`src/rtl/add_sub_serial.sv`:
```
// Digit-serial two's-complement adder/subtractor with start/busy/done handshake,
// optional signed saturation and carry/overflow/zero/negative status flags.
module add_sub_serial #(
    parameter int unsigned WIDTH = 8,
    parameter int unsigned DIGIT = 1
) (
    input  logic             clk,
    input  logic             rst_n,
    input  logic             start,
    input  logic [WIDTH-1:0] a,
    input  logic [WIDTH-1:0] b,
    input  logic             select,
    input  logic             sat,
    output logic             busy,
    output logic             done,
    output logic [WIDTH-1:0] result,
    output logic             carry,
    output logic             overflow,
    output logic             zero,
    output logic             negative
);

    localparam int unsigned N  = WIDTH / DIGIT;
    localparam int unsigned CW = (N > 1) ? $clog2(N) : 1;

    typedef enum logic {
        IDLE,
        RUN
    } state_t;

    state_t           state;
    logic [WIDTH-1:0] op_a;
    logic [WIDTH-1:0] op_b;
    logic [WIDTH-1:0] partial;
    logic             cin;
    logic             sat_q;
    logic             msb_a;
    logic             msb_b;
    logic [CW-1:0]    cnt;

    logic [DIGIT:0]   digit_sum;
    logic [WIDTH-1:0] raw;
    logic [WIDTH-1:0] sat_val;
    logic [WIDTH-1:0] final_res;
    logic             raw_ovf;

    // One digit of the ripple sum; the new digit enters at the top of the partial result.
    always_comb begin
        digit_sum = {1'b0, op_a[DIGIT-1:0]} + {1'b0, op_b[DIGIT-1:0]} + (DIGIT+1)'(cin);
        raw       = WIDTH'({digit_sum[DIGIT-1:0], partial} >> DIGIT);
        raw_ovf   = (msb_a == msb_b) && (raw[WIDTH-1] != msb_a);
        sat_val   = msb_a ? {1'b1, {(WIDTH-1){1'b0}}} : {1'b0, {(WIDTH-1){1'b1}}};
        final_res = (sat_q && raw_ovf) ? sat_val : raw;
    end

    always_ff @(posedge clk) begin
        if (!rst_n) begin
            state    <= IDLE;
            busy     <= 1'b0;
            done     <= 1'b0;
            result   <= '0;
            carry    <= 1'b0;
            overflow <= 1'b0;
            zero     <= 1'b0;
            negative <= 1'b0;
            op_a     <= '0;
            op_b     <= '0;
            partial  <= '0;
            cin      <= 1'b0;
            sat_q    <= 1'b0;
            msb_a    <= 1'b0;
            msb_b    <= 1'b0;
            cnt      <= '0;
        end else begin
            done <= 1'b0;
            case (state)
                IDLE: begin
                    if (start) begin
                        op_a  <= a;
                        op_b  <= b ^ {WIDTH{select}};
                        cin   <= select;
                        sat_q <= sat;
                        msb_a <= a[WIDTH-1];
                        msb_b <= b[WIDTH-1] ^ select;
                        cnt   <= '0;
                        busy  <= 1'b1;
                        state <= RUN;
                    end
                end
                RUN: begin
                    op_a    <= op_a >> DIGIT;
                    op_b    <= op_b >> DIGIT;
                    cin     <= digit_sum[DIGIT];
                    partial <= raw;
                    cnt     <= cnt + CW'(1);
                    // Last digit: publish result and flags for exactly one done cycle.
                    if (cnt == CW'(N - 1)) begin
                        result   <= final_res;
                        carry    <= digit_sum[DIGIT];
                        overflow <= raw_ovf;
                        zero     <= (final_res == '0);
                        negative <= final_res[WIDTH-1];
                        done     <= 1'b1;
                        busy     <= 1'b0;
                        state    <= IDLE;
                    end
                end
                default: state <= IDLE;
            endcase
        end
    end

endmodule

```
`config.mk`:
```
export PLATFORM = asap7
export DESIGN_NAME = add_sub_serial
export DESIGN_NICKNAME = d
export VERILOG_FILES = /design/src/rtl/add_sub_serial.sv
export SDC_FILE = /design/constraint.sdc
export NUM_CORES = 1
export LEC_CHECK = 0
export BUFFER_PORTS_ARGS = -buffer_cell BUFx2_ASAP7_75t_R
export CAP_MARGIN = 10
export CORE_ASPECT_RATIO = 1.2
export CORE_MARGIN = 1
export CORE_UTILIZATION = 43
export CORNER = WC
export DETAILED_ROUTE_END_ITERATION = 16
export GPL_TIMING_DRIVEN = 0
export PLACE_DENSITY = 0.67
export SLEW_MARGIN = 20
export SYNTH_ARGS = -nofsm -noshare
export SYNTH_HDL_FRONTEND = slang
export SYNTH_SLANG_ARGS = --single-unit
```
`constraint.sdc`:
```
# times in ps, capacitances in fF
create_clock -name clk -period 385 [get_ports clk]
set_input_delay 0 -clock clk [delete_from_list [all_inputs] [get_ports clk]]
set_output_delay 0 -clock clk [all_outputs]
set_load 1 [all_outputs]
```
After elaboration in Yosys (flattened, before gate mapping):

Index checks and enable logic that the tools add are counted.

* eq/ne operators: 5
* muxes and demuxes: 17
* $add $sub $neg: 3
* bitwise operators: 3
* reductions and logical operators: 7

Operators with widths (number)
* 8-bit two-way mux: 4
* 8-bit one-hot mux with 2 select lines: 2
* 8-bit logical NOT: 1
* 2-bit AND reduction: 4
* 8-bit XOR: 1
* 1-bit two-way mux: 6
* 1-bit one-hot mux with 2 select lines: 3
* 3-bit one-hot mux with 2 select lines: 1
* 3-bit by 1-bit adder with 3-bit output (second input constant): 1
* 3-bit equality test (second input constant): 1
* 3-bit two-way mux: 1
* 1-bit by 1-bit adder with 2-bit output: 1
* 2-bit by 1-bit adder with 2-bit output: 1
* 1-bit logical AND: 2
* 2-bit by 1-bit inequality test with 1-bit output (second input constant): 1
* 2-bit inequality test (second input constant): 1
* 1-bit equality test: 1
* 1-bit inequality test: 1
* 1-bit NOT: 1
* 1-bit XOR: 1

* output and inout bits: 14
* flip-flop bits (word level): 46

Logic depth before layout (Yosys ltp):

Gate-level depths: netlist of run 1.

* word-level depth: 7
* gate-level depth with buffers: 7
* depth with buffers taken out: 6

Worst setup path before layout of run 1:

No wires, ideal clock.

* path kind: flip-flop to flip-flop
* start: register op_a[0]
* end: register result[1]
* clock period less this slack: 428.8 ps
* slack: -43.8 ps
* data required time: 355.2 ps
* path buffers: 0
* setup time: 29.8 ps
* arrival: 399.0 ps
* stages on the path, launching flop included: 6
* cells stage by stage: DFFHQNx1 -> INVx1 -> FAx1 -> OR3x1 -> OA211x2 -> AOI211x1

* cells in the longest elaborated chain, start to end: 6

Ends and longest elaborated chain
* from (decl): line 32 `logic [WIDTH-1:0] op_a;`
* from (signal assigned): line 91 `op_a <= op_a >> DIGIT;`
* 1-bit by 1-bit adder with 2-bit output: line 49 `digit_sum = {1'b0, op_a[DIGIT-1:0]} + {1'b0, op_b[DIGIT-1:0]} + (DIGIT+1)'(cin);`
* 2-bit by 1-bit adder with 2-bit output: line 49
* 1-bit inequality test: line 51 `raw_ovf = (msb_a == msb_b) && (raw[WIDTH-1] != msb_a);`
* 1-bit logical AND: line 51
* 1-bit logical AND: line 53 `final_res = (sat_q && raw_ovf) ? sat_val : raw;`
* 8-bit two-way mux: line 53
* to (signal assigned): line 98 `result <= final_res;`
* to (decl): line 16 `output logic [WIDTH-1:0] result,`

No other way between the ends.
A chain may end at the register's enable or synchronous reset.

Final worst setup path of run 1:

* start: register cin
* end: register result[5]

* cells in the longest elaborated chain, start to end: 5

Ends and longest elaborated chain
* from (decl): line 35 `logic cin;`
* from (signal assigned): line 81 `cin <= select;`
* from (signal assigned): line 93 `cin <= digit_sum[DIGIT];`
* 2-bit by 1-bit adder with 2-bit output: line 49
* 1-bit inequality test: line 51
* 1-bit logical AND: line 51
* 1-bit logical AND: line 53
* 8-bit two-way mux: line 53

No other way between the ends.

==> results of run 1 <==
==> through the flow <==
stage	setup WS (ps)	util	area [µm²]	TNS (ps)	hold WS, ps
floorplan	-42.8	-	32.6	-325	34.7
global placement	-81.1	0.495	36.9	-697	66.1
detailed placement	-88.7	0.495	36.9	-773	65.7
CTS	-16.5	0.527	39.3	-89.4	3.30
global route	-36.4	0.529	39.4	-250	5.54
finish	-16.5	0.529	39.4	-87.8	10.1
==> cells in the final DEF, fill, tap and decap left out, types with 2 or more instances in the layout <==
cell      count
AND2x2        3
AND3x1        6
AND4x1        2
AO21x1        9
AOI211x1     15
AOI21x1       2
BUFx2        90
BUFx3         6
BUFx4f        2
DFFHQNx1     44
INVx1        30
NAND2x1      36
NOR2x1        5
OA211x2      35
OA21x2        6
OR2x2         2
XNOR2x2       8
==> cell families (layout without fill, tap and decap cells) <==
family                     Yosys count  after routing  share of synthesized area
adders and majority gates            1              1                    0.00626
AOI/OAI and AO/OA                   70             70                      0.272
DFF                                 44             44                      0.394
buffers and inverters               66            130                      0.125
and+or+nand+nor                     58             58                      0.159
xor gates and xnor gates             9              9                     0.0443
==> sequential cells by signal, summed over array words and instances, names as in the netlist, 3 cells and up <==
| name | flops |
|---|---|
| result | 8 |
| op_a | 8 |
| cnt | 3 |
| partial | 7 |
| op_b | 8 |
==> worst max-delay path by stage <==
stage                               from                endpoint  slack (ps)  depth (start not counted)
finish                  cin$_SDFFE_PN0P_  result[5]$_SDFFE_PN0P_         -17                          6
detailed placement      cin$_SDFFE_PN0P_  result[1]$_SDFFE_PN0P_         -89                          5
CTS                 op_a[0]$_SDFFE_PN0P_  result[1]$_SDFFE_PN0P_         -16                          6
global route            cin$_SDFFE_PN0P_  result[4]$_SDFFE_PN0P_         -36                          6
global placement    op_b[0]$_SDFFE_PN0P_  result[0]$_SDFFE_PN0P_         -81                          5
floorplan               cin$_SDFFE_PN0P_   overflow$_SDFFE_PN0P_         -43                          7
==> synthesized netlist by cell type (3+ instances only) <==
library cell  number  share of area
DFFHQNx1          44           0.39
NOR2x1             5          0.013
AOI211x1          15          0.081
NAND2x1           36          0.097
INVx1             30          0.040
OA211x2           35           0.13
BUFx3              5          0.013
BUFx2             30          0.067
OA21x2             6          0.019
AND3x1             7          0.019
AO21x1             9          0.024
AND2x2             3         0.0081
XNOR2x2            8          0.039
==> worst max-delay path, delay by kind of cell (launching register included) <==
kind | cells | cell delay (ps)
buffers and inverters | 2 | 68
flip-flops | 1 | 93
AO/OA/AOI/OAI | 2 | 88
adder cells (fa/ha/maj) | 1 | 64
AND/OR/NAND/NOR | 1 | 68
==> power by group <==
group	leakage [nW]	switching [mW]	internal [mW]	total, mW
logic	328	0.0205	0.0272	0.0480
clock network	9.55	0.0341	0.0187	0.0528
registers	119	0.00488	0.113	0.118
==> area by class of cell <==
cell class	count	area, µm²	area share
Multi-Input combinational cell	138	15.7	0.399
Sequential cell	44	12.8	0.325
Timing Repair Buffer	56	4.10	0.104
Buffer	36	2.77	0.0702
Tap cell	70	2.04	0.0518
Inverter	30	1.31	0.0333
Clock buffer	7	0.598	0.0152
Clock inverter	1	0.0729	0.00185
==> layer usage <==
layer  GRT usage  vias to the layer above
M7             0                        -
M6             0                        0
M5        0.0207                        0
M4        0.0235                       22
M3         0.131                       67
M2         0.127                     1176
M1             -                      939
==> timing repair <==
item / in CTS / in global routing
resized for setup: 1 / 0
setup buffers: 2 / 1
hold endpoints to repair: 14 / 1
pin swaps: 2 / 3
hold buffers: 21 / 1
setup endpoints to repair: 11 / 9
==> impl_metrics.prom, run 1 <==
# TYPE chip_impl_metric gauge
chip_impl_metric{name="die_area",unit="µm²"} 115
chip_impl_metric{name="route.detailed.drc",unit=""} 0
chip_impl_metric{name="grt_util_all_layers",unit=""} 0.0623
chip_impl_metric{name="detail_route.vias_per_cell",unit=""} 5.77
chip_impl_metric{name="drive_above_1_share",unit=""} 0.506
chip_impl_metric{name="total_leakage_power",unit="nW"} 457
chip_impl_info{name="worst_path_max_delay_cell",value="DFFHQNx1"} 1
chip_impl_metric{name="wl_per_cell",unit="µm"} 1.45
chip_impl_info{name="cts_root_buf",value="BUFx2"} 1
chip_impl_metric{name="number_of_global_route_vias_before_repair",unit=""} 2163
chip_impl_metric{name="synth.avg_cell_area",unit="µm²"} 0.131
chip_impl_info{name="hold_class",value="in -> reg"} 1
chip_impl_metric{name="worstSkewPairLatency",unit="ps"} 81
chip_impl_info{name="min-delay-start",value="sat"} 1
chip_impl_metric{name="syn_area",unit="µm²"} 32.6
chip_impl_info{name="path_cells",value="INVx1, FAx1, BUFx3, OR3x2, OA211x2, AOI211x1"} 1
chip_impl_metric{name="route.m4.wl",unit="µm"} 36
chip_impl_metric{name="finalCritPeriodShare",unit=""} 1.04
chip_impl_info{name="worst_r2r_endpoint",value="result[5]$_SDFFE_PN0P_"} 1
chip_impl_metric{name="ys_ff_latch",unit=""} 44
chip_impl_metric{name="routabilityCongestion",unit=""} 0.529
chip_impl_metric{name="final_critical_path_setup_slack",unit="ps"} -16.5
chip_impl_metric{name="crit_required",unit="ps"} 446
chip_impl_metric{name="number_of_clock_sinks",unit=""} 44
chip_impl_metric{name="wl_m3",unit="µm"} 278
chip_impl_info{name="top_layer",value="M5"} 1
chip_impl_metric{name="layout.nets",unit=""} 333
chip_impl_metric{name="largest_fanout_of_any_net_on_the_critical_path",unit=""} 8
chip_impl_metric{name="grt_overflow",unit=""} 0
chip_impl_info{name="ys.flop_type",value="DFFHQNx1"} 1
chip_impl_metric{name="wl_m2",unit="µm"} 220
chip_impl_metric{name="synthDistinctLibCells",unit=""} 24
chip_impl_metric{name="fin_skew",unit="ps"} 8.46
chip_impl_metric{name="synth_warnings",unit=""} 1
chip_impl_metric{name="die_height",unit="µm"} 11.5
chip_impl_metric{name="tritoncts.num_buffers",unit=""} 5
chip_impl_metric{name="via_count",unit=""} 2204
chip_impl_metric{name="drt_iter0_drc",unit=""} 44
chip_impl_metric{name="syn2layout_area_growth",unit="%"} 21.0
chip_impl_metric{name="final-max-slew-violation-count",unit=""} 0
chip_impl_metric{name="wire_length_of_the_first_global_routing_pass",unit="µm"} 936
chip_impl_info{name="worstHoldEndpoint",value="sat_q$_SDFFE_PN0P_"} 1
chip_impl_metric{name="totalWireLength",unit="µm"} 555
chip_impl_metric{name="cts_max_level",unit=""} 2
chip_impl_metric{name="path_clk_slew",unit="ps"} 63
chip_impl_info{name="outcome",value="finished with violations"} 1
chip_impl_metric{name="async_reset_ff_frac",unit=""} 0
chip_impl_metric{name="final.fill_count",unit=""} 392
chip_impl_metric{name="postSynthCellCount",unit=""} 248
chip_impl_metric{name="worst_ep_arrival_time",unit="ps"} 463
chip_impl_metric{name="cts_max_path_buffers",unit=""} 2
chip_impl_info{name="worst-setup-path-type",value="reg -> reg"} 1
chip_impl_metric{name="setup.reg_to_reg.worst_slack",unit="ps"} -17
chip_impl_metric{name="finish.cell_count_without_fillers",unit=""} 382
chip_impl_metric{name="fp-row-count",unit=""} 35
chip_impl_metric{name="design.portCount",unit=""} 35
chip_impl_metric{name="die_w",unit="µm"} 9.95
chip_impl_metric{name="synth_sequential_area_ratio",unit=""} 0.394
chip_impl_metric{name="worst_pin_slew",unit="ps"} 112
chip_impl_metric{name="timing.max_cap.violations",unit=""} 0
chip_impl_metric{name="dp.final_hpwl",unit="µm"} 404
chip_impl_metric{name="cp_slowest_stage_delay",unit="ps"} 93
chip_impl_metric{name="design_power_total",unit="mW"} 0.219
chip_impl_metric{name="port_buffers",unit=""} 31
chip_impl_metric{name="r2r.worst_path.cells",unit=""} 6
chip_impl_metric{name="final-hold-violation-count",unit=""} 0
chip_impl_metric{name="maxClockFrequency",unit="MHz"} 2490
chip_impl_info{name="unrepaired_setup_endpoints_after_global_routing",value="yes"} 1
chip_impl_info{name="rr_startpoint",value="cin$_SDFFE_PN0P_"} 1
chip_impl_metric{name="max-slew-margin-rel",unit=""} 0.649
chip_impl_metric{name="vdd_drop_max",unit="mV"} 1.67
chip_impl_metric{name="core",unit="µm²"} 74.5
chip_impl_metric{name="num_antenna_cells",unit=""} 0
chip_impl_info{name="violations",value="negative setup slack"} 1
chip_impl_info{name="critical_path_startpoint_category",value="register"} 1
chip_impl_metric{name="ant_nets",unit=""} 0
chip_impl_metric{name="floorplan.initialDensity",unit=""} 0.438
chip_impl_metric{name="placed_cells_incl_taps",unit=""} 349
chip_impl_metric{name="worst_hold_path.num_cells",unit=""} 4
chip_impl_metric{name="grt_start_max_net_pins",unit=""} 14
chip_impl_metric{name="finalSetupViolCount",unit=""} 8
chip_impl_metric{name="synth.net_count",unit=""} 270
chip_impl_metric{name="fin_crit_period",unit="ps"} 402
chip_impl_info{name="cts_tree",value="done"} 1
chip_impl_info{name="endpoint_kind",value="register"} 1
chip_impl_metric{name="drt_first_pass_iters",unit=""} 3
chip_impl_metric{name="p_per_area",unit="nW/µm²"} 5550
(Power assumes the default switching activity.)
==> inputs of run 2 (changes only) <==
--- a/config.mk
+++ b/config.mk
@@ -9,11 +9,12 @@
 export CAP_MARGIN = 10
 export CORE_ASPECT_RATIO = 1.2
 export CORE_MARGIN = 1
-export CORE_UTILIZATION = 43
+export CORE_UTILIZATION = 52
 export CORNER = WC
 export DETAILED_ROUTE_END_ITERATION = 16
 export GPL_TIMING_DRIVEN = 0
-export PLACE_DENSITY = 0.67
+export PLACE_DENSITY = 0.78
+export SKIP_CTS_REPAIR_TIMING = 1
 export SLEW_MARGIN = 20
 export SYNTH_ARGS = -nofsm -noshare
 export SYNTH_HDL_FRONTEND = slang
==> impl_metrics.prom, run 2 (synthesis gave the netlist of run 1 again) <==
# TYPE chip_impl_metric gauge
chip_impl_info{name="worst_path_max_delay_cell",value="DFFHQNx1"} 1
chip_impl_metric{name="die_height",unit="µm"} 10.7
chip_impl_info{name="largest_registers",value="op_a x8, op_b x8, result x8"} 1
chip_impl_metric{name="drive_above_1_share",unit=""} 0.505
chip_impl_info{name="worst-setup-path-type",value="reg -> reg"} 1
chip_impl_metric{name="floorplan.initialDensity",unit=""} 0.542
chip_impl_metric{name="grt_start_max_net_pins",unit=""} 14
chip_impl_metric{name="drt_iter0_drc",unit=""} 24
chip_impl_metric{name="number_of_clock_sinks",unit=""} 44
chip_impl_metric{name="dp.final_hpwl",unit="µm"} 392
chip_impl_metric{name="finalSetupViolCount",unit=""} 7
chip_impl_metric{name="worst_ep_arrival_time",unit="ps"} 456
chip_impl_metric{name="placedInstanceArea",unit="µm²"} 36.7
chip_impl_metric{name="via_count",unit=""} 2155
chip_impl_metric{name="intPower",unit="mW"} 0.164
chip_impl_info{name="cts_tree",value="done"} 1
chip_impl_metric{name="worstSkewPairLatency",unit="ps"} 82
chip_impl_info{name="most_frequent_standard_cell_in_the_layout_excluding_fill_and_tap_cells",value="BUFx2"} 1
chip_impl_metric{name="timing.max_cap.violations",unit=""} 0
chip_impl_metric{name="path_clk_slew",unit="ps"} 63
chip_impl_metric{name="design.portCount",unit=""} 35
chip_impl_metric{name="die_w",unit="µm"} 9.23
chip_impl_metric{name="drt_first_pass_iters",unit=""} 3
chip_impl_metric{name="fin_skew",unit="ps"} 8.33
chip_impl_metric{name="cp_slowest_stage_delay",unit="ps"} 94
chip_impl_metric{name="die_area",unit="µm²"} 98.5
chip_impl_metric{name="number_of_global_route_vias_before_repair",unit=""} 2057
chip_impl_metric{name="maxClockFrequency",unit="MHz"} 2520
chip_impl_metric{name="fp-row-count",unit=""} 31
chip_impl_metric{name="final_critical_path_setup_slack",unit="ps"} -12.3
chip_impl_info{name="path_cells",value="INVx1, FAx1, BUFx3, OR3x2, OA211x2, AOI211x1"} 1
chip_impl_info{name="outcome",value="finished with violations"} 1
chip_impl_metric{name="critical_path_buf_inv_count",unit=""} 2
chip_impl_metric{name="share_seq_of_total_power",unit=""} 0.528
chip_impl_metric{name="totalWireLength",unit="µm"} 543
chip_impl_metric{name="max-slew-margin-rel",unit=""} 0.637
chip_impl_metric{name="routabilityCongestion",unit=""} 0.517
chip_impl_metric{name="wl_per_cell",unit="µm"} 1.47
chip_impl_info{name="most_frequent_cells_in_the_layout",value="BUFx2, DFFHQNx1, NAND2x1"} 1
chip_impl_metric{name="power_switching",unit="mW"} 0.0598
chip_impl_metric{name="setup.reg_to_reg.worst_slack",unit="ps"} -12
chip_impl_metric{name="largest_fanout_of_any_net_on_the_critical_path",unit=""} 8
chip_impl_metric{name="core",unit="µm²"} 60.1
chip_impl_metric{name="crit_required",unit="ps"} 444
chip_impl_metric{name="grt_overflow",unit=""} 0
chip_impl_metric{name="power_switching_share",unit=""} 0.267
chip_impl_metric{name="grt_util_all_layers",unit=""} 0.0664
chip_impl_info{name="min-delay-start",value="start"} 1
chip_impl_metric{name="num_antenna_cells",unit=""} 0
chip_impl_metric{name="fin_area",unit="µm²"} 39.2
chip_impl_metric{name="final-max-slew-violation-count",unit=""} 0
chip_impl_info{name="hold_class",value="in -> reg"} 1
chip_impl_info{name="worst_setup_path_startpoint",value="op_a[0]$_SDFFE_PN0P_"} 1
chip_impl_info{name="unrepaired_setup_endpoints_after_global_routing",value="yes"} 1
chip_impl_info{name="timing.critical_path.max_delay_family",value="flip-flops"} 1
chip_impl_metric{name="syn2layout_area_growth",unit="%"} 20.1
chip_impl_info{name="violations",value="negative hold slack, negative setup slack"} 1
chip_impl_metric{name="wire_length_of_the_first_global_routing_pass",unit="µm"} 853
chip_impl_info{name="rr_startpoint",value="op_a[0]$_SDFFE_PN0P_"} 1
chip_impl_metric{name="combinationalPowerShare",unit=""} 0.223
chip_impl_metric{name="fin_worst_hold_slack",unit="ps"} -4.83
chip_impl_metric{name="tritoncts.num_buffers",unit=""} 5
chip_impl_metric{name="port_buffers",unit=""} 31
chip_impl_metric{name="cts_max_path_buffers",unit=""} 2
chip_impl_metric{name="clock_power_share",unit=""} 0.249
chip_impl_metric{name="final-hold-violation-count",unit=""} 1
chip_impl_metric{name="vdd_drop_max",unit="mV"} 1.70
chip_impl_metric{name="finalCritPeriodShare",unit=""} 1.03
chip_impl_metric{name="detail_route.vias_per_cell",unit=""} 5.84
chip_impl_info{name="endpoint_kind",value="register"} 1
chip_impl_metric{name="detailedPlace.worstSlack",unit="ps"} -82.4
chip_impl_metric{name="cts_max_level",unit=""} 2
chip_impl_metric{name="layout.nets",unit=""} 328
chip_impl_metric{name="ant_nets",unit=""} 0
chip_impl_info{name="critical_path_startpoint_category",value="register"} 1
chip_impl_metric{name="worst_pin_slew",unit="ps"} 116
chip_impl_metric{name="p_per_area",unit="nW/µm²"} 5720
chip_impl_info{name="cts_root_buf",value="BUFx2"} 1
chip_impl_metric{name="fin_crit_period",unit="ps"} 397
chip_impl_metric{name="route.detailed.drc",unit=""} 0
chip_impl_metric{name="total_leakage_power",unit="nW"} 464
run 2: changes by cell type in the layout (fill, tap and decap cells not counted), sizes merged:
cell	previous run	this run
BUF	99	94
run 2: final cells by class:
class,instances,area [µm²]
well taps,62,1.81
multi-input cells,138,15.8
inverters,30,1.34
repair buffers,51,3.88
fillers,321,21.0
plain buffers,36,2.77
flip-flops and latches,44,12.8
clock inverters,1,0.0729
clock buffers,7,0.642
run 2: worst paths after layout:
check | cells after the start | to
setup reg to reg | 6 | result[0]$_SDFFE_PN0P_
setup / recovery | 6 | result[0]$_SDFFE_PN0P_
hold reg to reg | 1 | op_a[1]$_SDFFE_PN0P_
hold / removal | 3 | busy$_SDFFE_PN0P_
run 2: through the flow:
stage,util,std cells,hold slack (ps),setup TNS [ps],total power [mW]
global placement,0.610,341,65.8,-679,0.165
detailed placement,0.610,341,64.4,-717,0.166
floorplan,-,248,34.7,-325,0.159
CTS,0.622,349,-35.8,-839,0.218
finish,0.651,369,-4.83,-71.6,0.224
global route,0.651,369,0.798,-159,0.230
run 2: power by group through the flow:
stage / Clock (mW) / Sequential [mW] / Combinational (mW)
6_report: 0.0557 / 0.118 / 0.0500
5_1_grt: 0.0585 / 0.119 / 0.0523
4_1_cts: 0.0560 / 0.118 / 0.0434
3_5_place_dp: 0 / 0.123 / 0.0433
3_3_place_gp: 0 / 0.123 / 0.0429
2_1_floorplan: 0 / 0.122 / 0.0373
run 2: tightest hold or removal path, delay by kind of cell:
kind,cells,cell delay [ps]
and+or+nand+nor,1,39
AOI/OAI and AO/OA,1,36
buffers and inverters,1,31
run 2: layer usage:
| metal | global-route usage | share of wire | vias to the layer above | wire length [µm] |
|---|---|---|---|---|
| M1 | - | - | 929 | - |
| M2 | 0.142 | 0.39 | 1115 | 211 |
| M3 | 0.137 | 0.50 | 92 | 273 |
| M4 | 0.0238 | 0.066 | 19 | 36 |
| M5 | 0.0202 | 0.041 | 0 | 22 |
| M6 | 0 | 0 | 0 | 0 |
| M7 | 0 | 0 | - | 0 |
==> inputs of run 3 (changes only) <==
--- a/config.mk
+++ b/config.mk
@@ -7,13 +7,15 @@
 export LEC_CHECK = 0
 export BUFFER_PORTS_ARGS = -buffer_cell BUFx2_ASAP7_75t_R
 export CAP_MARGIN = 10
+export CELL_PAD_IN_SITES_DETAIL_PLACEMENT = 1
+export CELL_PAD_IN_SITES_GLOBAL_PLACEMENT = 1
 export CORE_ASPECT_RATIO = 1.2
 export CORE_MARGIN = 1
-export CORE_UTILIZATION = 52
+export CORE_UTILIZATION = 41
 export CORNER = WC
 export DETAILED_ROUTE_END_ITERATION = 16
 export GPL_TIMING_DRIVEN = 0
-export PLACE_DENSITY = 0.78
+export PLACE_DENSITY_LB_ADDON = 0.1
 export SKIP_CTS_REPAIR_TIMING = 1
 export SLEW_MARGIN = 20
 export SYNTH_ARGS = -nofsm -noshare
==> impl_metrics.prom, run 3 (synthesis gave the netlist of run 1 again) <==
# TYPE chip_impl_metric gauge
chip_impl_metric{name="detail_route.vias_per_cell",unit=""} 5.82
chip_impl_metric{name="floorplan.initialDensity",unit=""} 0.426
chip_impl_metric{name="die_area",unit="µm²"} 119
chip_impl_info{name="largest_registers",value="op_a x8, op_b x8, result x8"} 1
chip_impl_metric{name="path_clk_slew",unit="ps"} 66
chip_impl_metric{name="crit_required",unit="ps"} 443
chip_impl_metric{name="grt_util_all_layers",unit=""} 0.0605
chip_impl_info{name="endpoint_kind",value="register"} 1
chip_impl_metric{name="ant_nets",unit=""} 0
chip_impl_metric{name="clock_power_share",unit=""} 0.314
chip_impl_metric{name="port_buffers",unit=""} 31
chip_impl_metric{name="route.m4.wl",unit="µm"} 34
chip_impl_metric{name="intPower",unit="mW"} 0.180
chip_impl_metric{name="worst_ep_arrival_time",unit="ps"} 458
chip_impl_metric{name="grt_start_max_net_pins",unit=""} 15
chip_impl_metric{name="num_antenna_cells",unit=""} 0
chip_impl_metric{name="largest_fanout_of_any_net_on_the_critical_path",unit=""} 8
chip_impl_metric{name="setup.reg_to_reg.worst_slack",unit="ps"} -14
chip_impl_metric{name="finalSetupViolCount",unit=""} 7
chip_impl_info{name="rr_startpoint",value="cin$_SDFFE_PN0P_"} 1
chip_impl_info{name="most_frequent_cells_in_the_layout",value="BUFx2, DFFHQNx1, NAND2x1"} 1
chip_impl_metric{name="cts_max_path_buffers",unit=""} 2
chip_impl_metric{name="grt_overflow",unit=""} 0
chip_impl_info{name="min-delay-start",value="rst_n"} 1
chip_impl_metric{name="wl_per_cell",unit="µm"} 1.51
chip_impl_metric{name="number_of_clock_sinks",unit=""} 44
chip_impl_metric{name="via_count",unit=""} 2228
chip_impl_metric{name="worstSkewPairLatency",unit="ps"} 83
chip_impl_metric{name="die_height",unit="µm"} 11.8
chip_impl_metric{name="power_switching_share",unit=""} 0.252
chip_impl_metric{name="layout.nets",unit=""} 334
chip_impl_metric{name="fin_crit_period",unit="ps"} 399
chip_impl_metric{name="p_per_area",unit="nW/µm²"} 6060
chip_impl_metric{name="max-slew-margin-rel",unit=""} 0.651
chip_impl_info{name="cts_tree",value="done"} 1
chip_impl_info{name="worst-setup-path-type",value="reg -> reg"} 1
chip_impl_info{name="outcome",value="finished with violations"} 1
chip_impl_info{name="cts_root_buf",value="BUFx2"} 1
chip_impl_metric{name="totalWireLength",unit="µm"} 577
chip_impl_metric{name="worst_hold_path.num_cells",unit=""} 3
chip_impl_info{name="most_frequent_standard_cell_in_the_layout_excluding_fill_and_tap_cells",value="BUFx2"} 1
chip_impl_metric{name="final-max-slew-violation-count",unit=""} 0
chip_impl_info{name="hold_class",value="in -> reg"} 1
chip_impl_metric{name="detailedPlace.worstSlack",unit="ps"} -93.6
chip_impl_info{name="violations",value="negative setup slack"} 1
chip_impl_info{name="critical_path_startpoint_category",value="register"} 1
chip_impl_metric{name="final_critical_path_setup_slack",unit="ps"} -14.5
chip_impl_metric{name="cts_max_level",unit=""} 2
chip_impl_metric{name="wire_length_of_the_first_global_routing_pass",unit="µm"} 921
chip_impl_metric{name="share_seq_of_total_power",unit=""} 0.489
chip_impl_metric{name="wl_m2",unit="µm"} 237
chip_impl_metric{name="finalCritPeriodShare",unit=""} 1.04
chip_impl_metric{name="syn2layout_area_growth",unit="%"} 22.5
chip_impl_metric{name="finish.cell_count_without_fillers",unit=""} 383
chip_impl_metric{name="number_of_global_route_vias_before_repair",unit=""} 2125
chip_impl_info{name="worstHoldEndpoint",value="state$_SDFF_PN0_"} 1
chip_impl_metric{name="vdd_drop_max",unit="mV"} 1.86
chip_impl_metric{name="fp-row-count",unit=""} 35
chip_impl_metric{name="tritoncts.num_buffers",unit=""} 5
chip_impl_info{name="global_route.peak_usage_layer",value="M2"} 1
chip_impl_info{name="unrepaired_setup_endpoints_after_global_routing",value="yes"} 1
chip_impl_metric{name="maxClockFrequency",unit="MHz"} 2500
chip_impl_metric{name="final-hold-violation-count",unit=""} 0
chip_impl_metric{name="drt_first_pass_iters",unit=""} 4
chip_impl_metric{name="route.detailed.drc",unit=""} 0
chip_impl_metric{name="routabilityCongestion",unit=""} 0.532
chip_impl_metric{name="r2r.worst_path.cells",unit=""} 6
chip_impl_metric{name="timing.max_cap.violations",unit=""} 0
chip_impl_metric{name="drive_above_1_share",unit=""} 0.514
chip_impl_metric{name="fin_skew",unit="ps"} 10.6
chip_impl_info{name="worst_r2r_endpoint",value="result[2]$_SDFFE_PN0P_"} 1
chip_impl_metric{name="final.fill_count",unit=""} 579
chip_impl_metric{name="m2_usage",unit=""} 0.130
chip_impl_metric{name="fraction_of_m3_tracks_used_by_global_routing",unit=""} 0.122
chip_impl_metric{name="dp.final_hpwl",unit="µm"} 427
chip_impl_metric{name="wl_m3",unit="µm"} 285
chip_impl_info{name="worst_setup_path_startpoint",value="cin$_SDFFE_PN0P_"} 1
chip_impl_metric{name="total_leakage_power",unit="nW"} 473
chip_impl_metric{name="design.portCount",unit=""} 35
chip_impl_metric{name="power_switching",unit="mW"} 0.0611
chip_impl_metric{name="die_w",unit="µm"} 10.1
chip_impl_metric{name="m4_usage",unit=""} 0.0233
chip_impl_metric{name="core",unit="µm²"} 76.5
chip_impl_metric{name="drt_iter0_drc",unit=""} 34
chip_impl_metric{name="worst_pin_slew",unit="ps"} 112
chip_impl_metric{name="combinationalPowerShare",unit=""} 0.197
chip_impl_metric{name="placed_cells_incl_taps",unit=""} 349
chip_impl_metric{name="fin_worst_hold_slack",unit="ps"} 4.28
run 3: routing by layer:
metal  vias up  share of wire
M1         941              -
M2        1196           0.41
M3          72           0.49
M4          19          0.059
M5           0          0.033
M6           0              0
M7           -              0
run 3: cell type report:
class	instances	area [µm²]	area share
flip-flops and latches	44	12.8	0.321
clock inverters	1	0.0729	0.00182
plain buffers	36	2.77	0.0693
multi-input cells	138	15.7	0.393
well taps	70	2.04	0.0511
clock buffers	7	1.01	0.0252
repair buffers	57	4.17	0.104
inverters	30	1.34	0.0336
run 3: through the flow:
stage,utilization,area [µm²],setup TNS [ps],total power [mW]
after detailed placement,0.482,36.9,-838,0.167
after global routing,0.522,39.9,-198,0.249
after global placement,0.482,36.9,-779,0.166
final,0.522,39.9,-82.0,0.242
after floorplan,-,32.6,-325,0.159
after CTS,0.496,38.0,-977,0.240
run 3: worst max-delay path by stage:
stage	endpoint	cells after the start	slack, ps
2_1_floorplan	overflow$_SDFFE_PN0P_	7	-43
3_3_place_gp	result[0]$_SDFFE_PN0P_	5	-89
3_5_place_dp	result[0]$_SDFFE_PN0P_	5	-94
4_1_cts	result[2]$_SDFFE_PN0P_	5	-109
5_1_grt	result[0]$_SDFFE_PN0P_	6	-29
6_report	result[2]$_SDFFE_PN0P_	6	-14
run 3: critical path: stages (launching register included):
cell and delay [ps]:
DFFHQNx1 99, INVx2 22, FAx1 60, BUFx3 41
OR3x2 67, OA211x2 65, AOI211x1 22
run 3: power groups by stage:
stage	clock, mW	combinational, mW	sequential (mW)
2_1_floorplan	0	0.0373	0.122
3_3_place_gp	0	0.0436	0.123
3_5_place_dp	0	0.0439	0.123
4_1_cts	0.0777	0.0440	0.118
5_1_grt	0.0801	0.0504	0.119
6_report	0.0760	0.0476	0.118
